### src/rtl/frame_rr_arbiter_if.sv
// Frame-stream bundle between PORT_COUNT ingress queues, the round-robin arbiter
// and the shared egress register stage.
interface frame_rr_arbiter_if #(
  parameter int PORT_COUNT = 4,
  parameter int WORD_WIDTH = 64
);
  logic [PORT_COUNT-1:0]            in_valid;
  logic [PORT_COUNT-1:0]            in_ready;
  logic [PORT_COUNT*WORD_WIDTH-1:0] in_data;
  logic [PORT_COUNT-1:0]            in_last;
  logic                             out_valid;
  logic                             out_ready;
  logic [WORD_WIDTH-1:0]            out_data;
  logic                             out_last;
  logic [PORT_COUNT-1:0]            grant;
  logic                             busy;

  // Source/sink side: drives requests and downstream ready.
  modport master (
    output in_valid, in_data, in_last, out_ready,
    input  in_ready, out_valid, out_data, out_last, grant, busy
  );

  // Arbiter side.
  modport slave (
    input  in_valid, in_data, in_last, out_ready,
    output in_ready, out_valid, out_data, out_last, grant, busy
  );
endinterface

### src/rtl/frame_rr_arbiter.sv
// Round-robin frame arbiter: locks one port from first to last word of a frame
// and forwards its words through a single registered output stage.
module frame_rr_arbiter #(
  parameter int PORT_COUNT = 4,
  parameter int WORD_WIDTH = 64
) (
  input  logic              clock,
  input  logic              clear,
  frame_rr_arbiter_if.slave bus
);
  localparam int PW = (PORT_COUNT > 1) ? $clog2(PORT_COUNT) : 1;

  typedef enum logic {IDLE, LOCKED} state_t;

  state_t                                 state, state_nxt;
  logic [PW-1:0]                          ptr, ptr_nxt, gidx, gidx_nxt, sel_idx;
  logic [PORT_COUNT-1:0]                  grant_q, grant_nxt, xfer_vec;
  logic                                   sel_found, out_free, xfer, xfer_last;
  logic [PORT_COUNT-1:0][WORD_WIDTH-1:0]  port_data;
  logic                                   out_valid_q, out_last_q;
  logic [WORD_WIDTH-1:0]                  out_data_q;

  function automatic logic [PW-1:0] wrap_add(input logic [PW-1:0] a, input int b);
    int s;
    s = int'(a) + b;
    if (s >= PORT_COUNT) s -= PORT_COUNT;
    return PW'(s);
  endfunction

  assign port_data = bus.in_data;
  assign out_free  = ~out_valid_q | bus.out_ready;
  // clear gates ready so a requester never sees a word accepted that reset discards
  assign bus.in_ready = (state == LOCKED && !clear) ? (grant_q & {PORT_COUNT{out_free}}) : '0;
  assign xfer_vec  = bus.in_valid & bus.in_ready;
  assign xfer      = |xfer_vec;
  assign xfer_last = |(xfer_vec & bus.in_last);

  // Descending scan so the lowest offset from ptr wins.
  always_comb begin
    sel_found = 1'b0;
    sel_idx   = '0;
    for (int k = PORT_COUNT-1; k >= 0; k--) begin
      if (bus.in_valid[wrap_add(ptr, k)]) begin
        sel_found = 1'b1;
        sel_idx   = wrap_add(ptr, k);
      end
    end
  end

  always_comb begin
    state_nxt = state;
    grant_nxt = grant_q;
    gidx_nxt  = gidx;
    ptr_nxt   = ptr;
    case (state)
      IDLE: if (sel_found) begin
        state_nxt = LOCKED;
        gidx_nxt  = sel_idx;
        grant_nxt = PORT_COUNT'(1) << sel_idx;
      end
      LOCKED: if (xfer_last) begin
        state_nxt = IDLE;
        grant_nxt = '0;
        ptr_nxt   = wrap_add(gidx, 1);
      end
      default: state_nxt = IDLE;
    endcase
  end

  always_ff @(posedge clock) begin
    if (clear) begin
      state       <= IDLE;
      ptr         <= '0;
      gidx        <= '0;
      grant_q     <= '0;
      out_valid_q <= 1'b0;
      out_last_q  <= 1'b0;
      out_data_q  <= '0;
    end else begin
      state   <= state_nxt;
      ptr     <= ptr_nxt;
      gidx    <= gidx_nxt;
      grant_q <= grant_nxt;
      // Load beats drain, so a word can enter while the previous one leaves.
      if (xfer) begin
        out_valid_q <= 1'b1;
        out_data_q  <= port_data[gidx];
        out_last_q  <= bus.in_last[gidx];
      end else if (out_valid_q && bus.out_ready) begin
        out_valid_q <= 1'b0;
      end
    end
  end

  assign bus.out_valid = out_valid_q;
  assign bus.out_data  = out_data_q;
  assign bus.out_last  = out_last_q;
  assign bus.grant     = grant_q;
  assign bus.busy      = (state == LOCKED);
endmodule

### src/flat_wrapper.sv
// flat-port wrapper written by rule: the top's interface ports become plain ports
module frame_rr_arbiter_flat 
#(
  parameter int PORT_COUNT = 4,
  parameter int WORD_WIDTH = 64
)
  (clock, clear, bus_in_valid, bus_in_data, bus_in_last, bus_out_ready, bus_in_ready, bus_out_valid, bus_out_data, bus_out_last, bus_grant, bus_busy);
  frame_rr_arbiter_if #(.PORT_COUNT(PORT_COUNT), .WORD_WIDTH(WORD_WIDTH)) bus_i ();
  input  logic clock;
  input  logic clear;
  input wire logic [$bits(bus_i.in_valid)-1:0] bus_in_valid;
  input wire logic [$bits(bus_i.in_data)-1:0] bus_in_data;
  input wire logic [$bits(bus_i.in_last)-1:0] bus_in_last;
  input wire logic [$bits(bus_i.out_ready)-1:0] bus_out_ready;
  output wire logic [$bits(bus_i.in_ready)-1:0] bus_in_ready;
  output wire logic [$bits(bus_i.out_valid)-1:0] bus_out_valid;
  output wire logic [$bits(bus_i.out_data)-1:0] bus_out_data;
  output wire logic [$bits(bus_i.out_last)-1:0] bus_out_last;
  output wire logic [$bits(bus_i.grant)-1:0] bus_grant;
  output wire logic [$bits(bus_i.busy)-1:0] bus_busy;
  assign bus_i.in_valid = bus_in_valid;
  assign bus_i.in_data = bus_in_data;
  assign bus_i.in_last = bus_in_last;
  assign bus_i.out_ready = bus_out_ready;
  assign bus_in_ready = bus_i.in_ready;
  assign bus_out_valid = bus_i.out_valid;
  assign bus_out_data = bus_i.out_data;
  assign bus_out_last = bus_i.out_last;
  assign bus_grant = bus_i.grant;
  assign bus_busy = bus_i.busy;
  frame_rr_arbiter #(.PORT_COUNT(PORT_COUNT), .WORD_WIDTH(WORD_WIDTH)) u_core (.clock(clock), .clear(clear), .bus(bus_i));
endmodule
### config.mk
export PLATFORM = ihp-sg13g2
export DESIGN_NAME = frame_rr_arbiter_flat
export DESIGN_NICKNAME = d
export VERILOG_FILES = /design/src/rtl/frame_rr_arbiter_if.sv /design/src/rtl/frame_rr_arbiter.sv /design/src/flat_wrapper.sv
export SDC_FILE = /design/constraint.sdc
export NUM_CORES = 1
export LEC_CHECK = 0
export BUFFER_PORTS_ARGS = -buffer_cell sg13g2_buf_2
export CAP_MARGIN = 30
export CORE_UTILIZATION = 35
export CTS_CLUSTER_SIZE = 6
export DETAILED_ROUTE_END_ITERATION = 8
export SYNTH_ARGS = -nofsm -noshare
export SYNTH_HDL_FRONTEND = slang
export SYNTH_SLANG_ARGS = --single-unit
### constraint.sdc
create_clock -name clock -period 1.7 [get_ports clock]
set_clock_uncertainty 0.2 [all_clocks]
set_input_delay 0.255 -clock clock [delete_from_list [all_inputs] [get_ports clock]]
set_output_delay 0.255 -clock clock [all_outputs]
set_load 0.005 [all_outputs]
==> impl_results.md, run 1 <==
* # port buffers at 341
* GR Layer Usage Metal3 at between 10 and 15%
* Worst Path Class, Setup: in2out
* Combinational power share at 13.7%
* Number of synthesized register bits at 75
* GRT Util Overall at roughly 8.4%
* Antenna-violating nets left at 0
* Unrepaired setup endpoints after global routing: false
* Routed wire length per instance at about 29 µm
* Compound-Gate Fraction of Synth Area at 11.1%
* Wire length of the first global-routing pass at 37300 µm
* Layer with the highest usage: Metal2
* Dominant cells by area after synthesis: dfrbpq_1 39%, mux4_1 26%, a21oi_2 7.6%
* P_sw at 0.883 mW
* Post-Synthesis Cells at ~440
* CTS tree: done
* Core ar. at ~27000 µm²
* Final Critical Period at 1580 ps
* Gr ovfl total at 0
* Tightest Pin Transition at 378 ps
* Crit Reg-Reg Startpoint: u_core.gidx[0]
* Pwr dens at roughly 370 nW/µm²
* Design Area, Final at roughly 14000 µm²
* Drt drc at 0
* Die X at 200 µm
* Placed cell areas at 13100 µm²
* Max-cap violation count at 0
* Post-CTS Hold Buffers at 2
* Area share of the largest cell type after synthesis at between 30 and 40%
* Outcome: complete, but fails checks
* Slew Limit Fails at 0
* Reg2Reg Depth at 4
* Final wirelength at between 20000 and 30000 µm
* Nets at between 1000 and 1500
* Hold EP: u_core.bus.out_data[5]
* Crit. End Element: primary output
* Reg2reg end: u_core.bus.out_data[25]
* Seq/Total Area, Yosys at between 30% and 40%
* Setup TNS at 0 ps
* Setup Fix Bufs, Post-CTS at 0
* Iteration count of the initial detailed-routing pass at 4
* TritonCTS Buffers at 17
* Most used DFF post-synth: dfrbpq_1
* Reg2Reg Setup Slack at between 200 and 250 ps
* Starting Density at roughly 36%
* Htree depth at 4
* Metal2 usage at about a fifth
* Period utilisation layout at roughly 93%
* Clk pwr share at a little under 40%
* XOR/XNOR Fraction of Synth Area at less than 1%
* CP Data Required Time at roughly 1200 ps
* Mapped cell area at about 9500 µm²
* Area Overhead vs Synth at 45.8%
* IO Pins at between 300 and 400
* Root Driver: buf_8
* Largest net degree at the start of global routing at 17
* Pins over their fanout limit at 1
* Yosys warns at 1
* Hold depth at 2
* Post-synthesis mux area share at roughly a quarter
* Max VDD drop at roughly 8600 µV
* Clock tree buffer depth at 2
* CTS sink count at 75
* Routability Congestion at ~0.60
* Syn_area_per_cell at ~22 µm²
* Final setup vio count at 0
* Initial antenna violation count at 0
* Die area at between 30000 and 40000 µm²
* Post-synthesis simple-gate area fraction at about 15%
* GR Layer Usage Metal4 at 0%
* Post-CTS Resized at 0
* Placement Rows at 43
* Fraction of layout cells with a size suffix above 1 at around 54%
* Die Ht at roughly 200 µm
* Headroom to the max-slew limit at between 80% and 90%
* Int Power at roughly 4.3 mW
* Clock Latency Late Sink at 290 ps
* Fmax at about 630 MHz
* Sw Ratio at 17.1%
* Crit path DAT at around 1100 ps
* Worst Path Max Fanout at 8
* Cell taking the most area after synthesis: dfrbpq_1
* Vias per cell at between 5 and 6
* HP Start: u_core.bus.out_data[5]
* Failing checks: fanout limit
* Largest family of logic cells by synthesized area: multiplexers
* Static Leak at around 910 nW
* Critical Path Start Type: input pin
* Vias in the first global route at 5090
* Clock transition at path regs at 30 ps
* Vias at 4593
* Pwr Total at 5.18 mW
* Hold WC Path Type: reg2reg
* Final hold violation count at 0
* 1st-iter DRT viols at between 150 and 200
* Flop pwr share at a little under half
* Detailed placement HPWL at roughly 22000 µm
* Post-synth cell types at 33
* # Taps at 0
* Antenna diodes at 0
cell usage in the layout, fill, tap and decap left out, types with 2 or more instances in the layout:
| master | n |
|---|---|
| and2_1 | 4 |
| and2_2 | 2 |
| buf_2 | 347 |
| a221oi_1 | 2 |
| nand2_1 | 82 |
| inv_1 | 9 |
| dfrbpq_1 | 75 |
| o21ai_1 | 7 |
| buf_4 | 11 |
| dlygate4sd3_1 | 2 |
| nand2b_1 | 5 |
| buf_8 | 6 |
| buf_16 | 16 |
| nor2_1 | 5 |
| nor2b_1 | 2 |
| buf_1 | 47 |
| mux4_1 | 65 |
| a22oi_1 | 2 |
| nand3_1 | 5 |
| a21oi_2 | 50 |
| nand2_2 | 52 |
| a21oi_1 | 22 |
| tiehi | 75 |
| mux2_1 | 3 |
area by class of cell:
type	count	area [µm²]
clock buffer	17	749
multi-input combinational	318	5060
timing repair buffer	412	3800
tie	75	544
inverter	4	21.8
clock inverter	5	27.2
fill	1521	12900
sequential	75	3670
Yosys cell counts (2+ instances only):
cell      instances
a21oi_1          22
a21oi_2          50
a221oi_1          2
a22oi_1           2
and2_1            4
and2_2            2
buf_1            14
buf_16            7
buf_2             9
buf_4             6
buf_8             7
dfrbpq_1         75
inv_1             4
mux2_1            3
mux4_1           65
nand2_1          82
nand2_2          52
nand2b_1          5
nand3_1           5
nor2_1            5
nor2b_1           2
o21ai_1           7
cell families after synthesis:
logic type,after synthesis
AOI/OAI and AO/OA,84
xor gates and xnor gates,1
buffers and inverters,47
DFF,75
muxes,68
other,1
and+or+nand+nor,165
per-layer routing:
metal   vias to the layer above  wire length, µm
Metal5                        -                0
Metal4                        0               40
Metal3                       14            11400
Metal1                     2578                -
Metal2                     2001            14500
power groups by stage:
stage / Sequential [mW] / Clock (mW) / Combinational, mW
detailed placement: 2.49 / 0 / 0.705
global placement: 2.49 / 0 / 0.701
finish: 2.46 / 2.00 / 0.709
floorplan: 2.48 / 0 / 0.429
global route: 2.47 / 2.12 / 0.763
CTS: 2.46 / 2.06 / 0.712
critical path, cell delays in order:
cell,delay [ps]
dlygate4sd3_1,360
buf_2,120
nor2b_2,50
and2_2,150
and2_1,110
buf_2,80
stage by stage:
stage	utilization, %	setup slack [ps]	hold slack, ps	instances
2_1_floorplan	-	377	85.3	515
3_3_place_gp	48.8	190	86.2	882
3_5_place_dp	48.8	188	94.8	882
4_1_cts	51.9	110	69.8	906
5_1_grt	51.9	49.1	70.9	906
6_report	51.9	120	99.1	906
worst max-delay path by stage:
stage          cells after the start  slack [ps]                      end             from
3_5_place_dp                       8         190  u_core.bus.out_data[10]            clear
6_report                           6         120          bus_in_ready[2]            clear
4_1_cts                            6         110          bus_in_ready[2]            clear
5_1_grt                            9          50   u_core.bus.out_data[9]            clear
3_3_place_gp                       4         190  u_core.bus.out_data[26]   u_core.gidx[0]
2_1_floorplan                     10         380  u_core.bus.out_data[17]  u_core.bus.busy
sequential cells by signal (all words and copies together) (netlist names):
name,flops
u_core.ptr,2
u_core.bus.grant,4
u_core.bus.busy,1
u_core.gidx,2
u_core.bus.out_data,64
u_core.bus.out_valid,1
u_core.bus.out_last,1
Note: power is estimated with default switching activity, not from simulation.
==> inputs of run 2 (changes only) <==
- REMOVE_ABC_BUFFERS: not set -> 1
==> impl_results.md, run 2 (synthesis results as in run 1) <==
* Metal4 wire len at 149 µm (+270%)
* Starting Density at 35.6% (unchanged)
* Final setup vio count at 0 (unchanged)
* Clock transition at path regs at 30 ps (about the same)
* Commonest cells after routing, fill and taps aside: 356 x buf_2, 82 x nand2_1, 75 x dfrbpq_1, 75 x tiehi, 65 x mux4_1
* Drt drc at 0 (unchanged)
* Gr ovfl total at 0 (unchanged)
* Setup Fix Bufs, Post-CTS at 0 (unchanged)
* Antenna diodes at 0 (unchanged)
* Setup TNS at 0 ps (unchanged)
* Metal2 Wirelength at 14700 µm (+1.4%)
* Slew Limit Fails at 0 (unchanged)
* Initial antenna violation count at 0 (unchanged)
* Final hold slack at 96.8 ps (-2.28 ps)
* Final WS setup at 104 ps (-15.7 ps)
* Fmax at 627 MHz (-0.98%)
* Iteration count of the initial detailed-routing pass at 4 (unchanged)
* CTS sink count at 75 (unchanged)
* Outcome: complete, but fails checks
* Pre-CTS WS at 228 ps (+40.5 ps)
* Final hold violation count at 0 (unchanged)
* Vias per cell at 5.11 (+0.88%)
* Largest net degree at the start of global routing at 17 (unchanged)
* Period utilisation layout at 93.9% (+0.92 points)
* Hold WC Path Type: reg2reg
* Fraction of layout cells with a size suffix above 1 at 54.3% (+0.67 points)
* Worst Path Max Fanout at 8 (unchanged)
* Tightest Pin Transition at 291 ps (-86.6 ps)
* Most common cell after layout, fill and taps aside: buf_2
* Final wirelength at 26600 µm (+2.4%)
* Routed wire length per instance at 29.5 µm (+2.6%)
* CP Data Required Time at 1240 ps (about the same)
* Core ar. at 26800 µm² (unchanged)
* Placed cell areas at 13100 µm² (about the same)
* Crit path DAT at 1140 ps (about the same)
* Max VDD drop at 8620 µV (+0.78%)
* Antenna-violating nets left at 0 (unchanged)
* # port buffers at 341 (unchanged)
* Area Overhead vs Synth at 45.7% (about the same)
* TritonCTS Buffers at 17 (unchanged)
* GRT Util Overall at 8.72% (+0.31 points)
* Clock Latency Late Sink at 290 ps (about the same)
* # Taps at 0 (unchanged)
* Max-cap violation count at 0 (unchanged)
* Static Leak at 906 nW (about the same)
* Wire length of the first global-routing pass at 38500 µm (+3.3%)
* Unrepaired setup endpoints after global routing: false
* CTS tree: done
* Die area at 40000 µm² (unchanged)
* Detailed placement HPWL at 23000 µm (+2.3%)
* Nets at 1168 (-0.17%)
* Clock tree buffer depth at 2 (unchanged)
* Vias at 4623 (+0.65%)
* Pins over their fanout limit at 1 (unchanged)
* Pwr Total at 5.20 mW (+0.35%)
* Post-CTS Resized at 0 (unchanged)
* Placement Rows at 43 (unchanged)
* IO Pins at 342 (unchanged)
* Metal3 wire len at 11800 µm (+2.8%)
* Footprint of the multi-input gates at 5060 µm² (unchanged)
* Design Area, Final at 13900 µm² (about the same)
* Final Critical Period at 1600 ps (+15.7 ps)
* Die X at 200 µm (unchanged)
* Routability Congestion at 0.612 (+2.0%)
* FF/Latch Area at 3670 µm² (unchanged)
* Failing checks: fanout limit
* Root Driver: buf_8
* Worst Path Class, Setup: in2out
* Max reg flops at 64 (unchanged)
* Pwr dens at 375 nW/µm² (+0.42%)
* Critical Path Start Type: input pin
* Htree depth at 4 (unchanged)
* Headroom to the max-slew limit at 88.4% (+3.5 points)
* Die Ht at 200 µm (unchanged)
* Fillers at 1528 (+0.46%)
* Vias in the first global route at 5153 (+1.2%)
* Crit. End Element: primary output
* 1st-iter DRT viols at 211 (+16%)
## run 2: changes by cell type in the layout (fill, tap and decap cells not counted)
cell   previous run  this run
buf_8             6         8
buf_4            11         5
buf_2           347       356
buf_1            47        40
## run 2: layout make-up
| type | count | area share [%] |
|---|---|---|
| Multi-Input combinational cell | 318 | 36.5 |
| Timing Repair Buffer | 410 | 27.3 |
| Sequential cell | 75 | 26.5 |
| Clock buffer | 17 | 5.40 |
| Tie cell | 75 | 3.92 |
| Clock inverter | 5 | 0.196 |
| Inverter | 4 | 0.157 |
## run 2: stage by stage
stage                     std cells  util (%)
after CTS                       904      51.8
final                           904      51.8
after global routing            904      51.8
after detailed placement        880      48.8
after floorplan                 472         -
after global placement          880      48.8
## run 2: where the power goes
part	switching, mW	total (mW)	internal [mW]
logic	0.282	0.717	0.435
clock network	0.601	2.02	1.42
registers	0.0172	2.46	2.44
total	0.901	5.20	4.29
## run 2: metal layers
layer / share of wire, % / global-route usage (%)
Metal3: 44 / 14.0
Metal5: 0 / 0
Metal2: 55 / 21.7
Metal4: 0.56 / 0
## run 2: final timing paths
| kind | startpoint | end | slack [ps] | cells after the start |
|---|---|---|---|---|
| worst max-delay path | clear | bus_in_ready[3] | 100 | 6 |
| worst min-delay path | u_core.bus.out_data[10] | u_core.bus.out_data[10] | 100 | 2 |
| worst max register to register | u_core.gidx[0] | u_core.bus.out_data[43] | 370 | 5 |
| worst min register to register | u_core.bus.out_data[10] | u_core.bus.out_data[10] | 100 | 2 |
## run 2: timing repair
item | in CTS | in global routing
hold endpoints to repair | 3 | 0
endpoints found under the setup margin | 0 | 0
hold buffers | 2 | 0
## run 2: critical path: stages
cell and delay (ps):
dlygate4sd3_1 360, buf_2 120, nor2b_2 50, and2_2 160, and2_1 110, buf_2 80
==> inputs of run 3 (changes only) <==
- ABC_AREA: not set -> 1
- GPL_TIMING_DRIVEN: not set -> 0
==> impl_results.md, run 3 <==
* IO Pins at 342 (unchanged)
* CTS tree: done
* Design Area, Final at 14700 µm² (+6.2%)
* Die area at 41300 µm² (+3.3%)
* Pwr dens at 384 nW/µm² (+2.5%)
* Post-Synthesis Cells at 704 (+60%)
* GRT Util Overall at 9.88% (+1.2 points)
* Reg2Reg Depth at 11 (+6)
* Number of synthesized register bits at 75 (unchanged)
* Fmax at 624 MHz (-0.44%)
* Crit Reg-Reg Startpoint: u_core.bus.out_valid
* Final Critical Period at 1600 ps (+7.04 ps)
* Gr ovfl total at 0 (unchanged)
* Crit. End Element: register
* Failing checks: fanout limit
* Worst Path Class, Setup: in2reg
* Syn_area_per_cell at 14.1 µm² (-35%)
* Final wirelength at 31000 µm (+16%)
* Starting Density at 35.6% (about the same)
* Pre-CTS WS at -1260 ps (-1490 ps)
* Root Driver: buf_8
* Iteration count of the initial detailed-routing pass at 4 (unchanged)
* Static Leak at 917 nW (+1.3%)
* Mapped cell area at 9910 µm² (+4.1%)
* Wire length of the first global-routing pass at 45900 µm (+19%)
* Final WS setup at 97.1 ps (-7.04 ps)
* Final setup vio count at 0 (unchanged)
* Max-cap violation count at 0 (unchanged)
* CTS sink count at 75 (unchanged)
* Antenna-violating nets left at 0 (unchanged)
* Vias per cell at 5.23 (+2.4%)
* 1st-iter DRT viols at 202 (-4.3%)
* Pins over their fanout limit at 1 (unchanged)
* Reg2Reg Setup Slack at 130 ps (-240 ps)
* Final hold violation count at 0 (unchanged)
* Vias in the first global route at 6629 (+29%)
* Unrepaired setup endpoints after global routing: true
* Hold WC Path Type: in2reg
* CP Data Required Time at 1680 ps (+440 ps)
* Cell taking the most area after synthesis: dfrbpq_1
* Initial antenna violation count at 0 (unchanged)
* Most common cell in the synthesized netlist: a21oi_1
* Vias at 6192 (+34%)
* Detailed placement HPWL at 26200 µm (+14%)
* Fraction of layout cells with a size suffix above 1 at 35.3% (-19 points)
* Largest net degree at the start of global routing at 17 (unchanged)
* Hold EP: u_core.bus.out_valid
* Worst Path Max Fanout at 8 (unchanged)
* Outcome: complete, but fails checks
* Most used DFF post-synth: dfrbpq_1
* Hold depth at 5 (+3)
* Area share of the largest cell type after synthesis at 37.1% (-1.5 points)
* Routed wire length per instance at 26.2 µm (-11%)
* Reg2reg end: u_core.bus.out_data[32]
* Placement Rows at 44 (+2.3%)
* Most common cell after layout, fill and taps aside: buf_2
* Tightest Pin Transition at 232 ps (-59.3 ps)
* Die Ht at 203 µm (+1.7%)
* Core ar. at 27900 µm² (+4.1%)
* Clock transition at path regs at 30 ps (about the same)
* HP Start: bus_out_ready
* Max reg flops at 64 (unchanged)
* Yosys warns at 1 (unchanged)
* Nets at 1447 (+24%)
* Crit path DAT at 1580 ps (+440 ps)
* # Taps at 0 (unchanged)
* Critical Path Start Type: input pin
* Period utilisation layout at 94.3% (+0.41 points)
* Post-synth cell types at 28 (-15%)
* Post-synth top cells: 138 x a21oi_1, 76 x inv_1, 75 x dfrbpq_1, 66 x nand2b_1
* Headroom to the max-slew limit at 90.7% (+2.4 points)
* Antenna diodes at 0 (unchanged)
* Htree depth at 4 (unchanged)
* Slew Limit Fails at 0 (unchanged)
* Die X at 203 µm (+1.7%)
* Placed cell areas at 13600 µm² (+4.0%)
* Dominant cells by area after synthesis: dfrbpq_1 37%, a21oi_1 13%, mux2_1 12%
* Max VDD drop at 6290 µV (-27%)
* Commonest cells after routing, fill and taps aside: 358 x buf_2, 138 x a21oi_1, 80 x inv_1
* Routability Congestion at 0.605 (-1.1%)
* Final Util at 52.9% (+1.1 points)
* Drt drc at 0 (unchanged)
* Clock tree buffer depth at 2 (unchanged)
* Clock Latency Late Sink at 300 ps (about the same)
* # port buffers at 341 (unchanged)
* Seq/Total Area, Yosys at 37.1% (-1.5 points)
* Area Overhead vs Synth at 48.8%
* TritonCTS Buffers at 17 (unchanged)
## run 3: changes by cell type in the layout (fill, tap and decap cells not counted), moves of 9 or more
cell      previous run  this run
a21oi_1             22       138
a21oi_2             50         1
a22oi_1              2        65
buf_1               40        69
inv_1                9        80
mux2_1               3        65
mux4_1              65         0
nand2_1             82        18
nand2_2             52         7
nand2b_1             5        66
nand3_1              5        14
nor2_1               5        32
o21ai_1              7        60
## run 3: repair_timing
item / CTS / global route
setup endpoints to repair: 76 / 47
hold buffers: 2 / 0
endpoints found under the hold margin: 7 / 0
setup buffers: 4 / 7
pin swaps: 4 / 7
gates resized for setup: 45 / 23
## run 3: worst max path at each step
stage,start,to,slack [ps],cells past startpoint
after floorplan,u_core.gidx[0],u_core.bus.out_data[10],-2150,6
after global placement,u_core.gidx[0],u_core.bus.out_data[48],-3930,4
after detailed placement,clear,u_core.bus.out_data[4],-1260,17
after CTS,u_core.gidx[1],u_core.bus.out_data[61],-4,9
after global routing,clear,u_core.bus.out_data[32],-8,14
final,clear,u_core.bus.out_data[32],100,14
## run 3: cells by family (layout without fill, tap and decap cells)
kind of cell           count (synthesis)  after routing  synth area share, %
AO/OA/AOI/OAI                        264            264                 25.4
XOR/XNOR                               3              3                0.440
buffers and inverters                142            547                 11.3
flip-flops                            75             75                 37.1
multiplexers                          65             65                 11.9
other                                  1             75               0.0733
AND/OR/NAND/NOR                      154            154                 13.8
## run 3: per-layer routing
layer	track usage, %	share of wire, %	routed length, µm	vias up
Metal1	-	-	-	3362
Metal3	16.1	45	13900	78
Metal4	0	2.3	711	0
Metal2	24.3	53	16500	2752
Metal5	0	0	0	-
## run 3: power breakdown
part,internal (mW),switching (mW)
registers,2.49,0.0322
clock network,1.42,0.599
logic,0.574,0.545
total,4.48,1.18
## run 3: stage by stage
step | total power, mW | setup TNS, ps | hold WS (ps) | instances
4_1_cts | 5.69 | -3.91 | 14.9 | 1177
6_report | 5.66 | 0 | 44.9 | 1183
5_1_grt | 5.90 | -17.5 | 26.5 | 1183
2_1_floorplan | 3.25 | -140490 | 90.0 | 715
3_5_place_dp | 3.62 | -63400 | 96.3 | 1153
3_3_place_gp | 3.73 | -260530 | 94.4 | 1056
## run 3: worst max-delay path: stages
cell	delay, ps
buf_2	70
buf_8	90
inv_8	50
buf_8	80
nand3_1	130
nor3_2	140
nor2_2	60
nand2_2	80
buf_2	100
buf_8	80
buf_1	150
buf_4	160
o21ai_1	60
a21oi_1	80
## run 3: layout make-up
class,count,area [µm²]
Multi-Input combinational cell,486,5110
Clock inverter,5,27.2
Tie cell,75,544
Clock buffer,17,749
Sequential cell,75,3680
Timing Repair Buffer,446,4160
Inverter,79,470
Fill cell,1656,13100
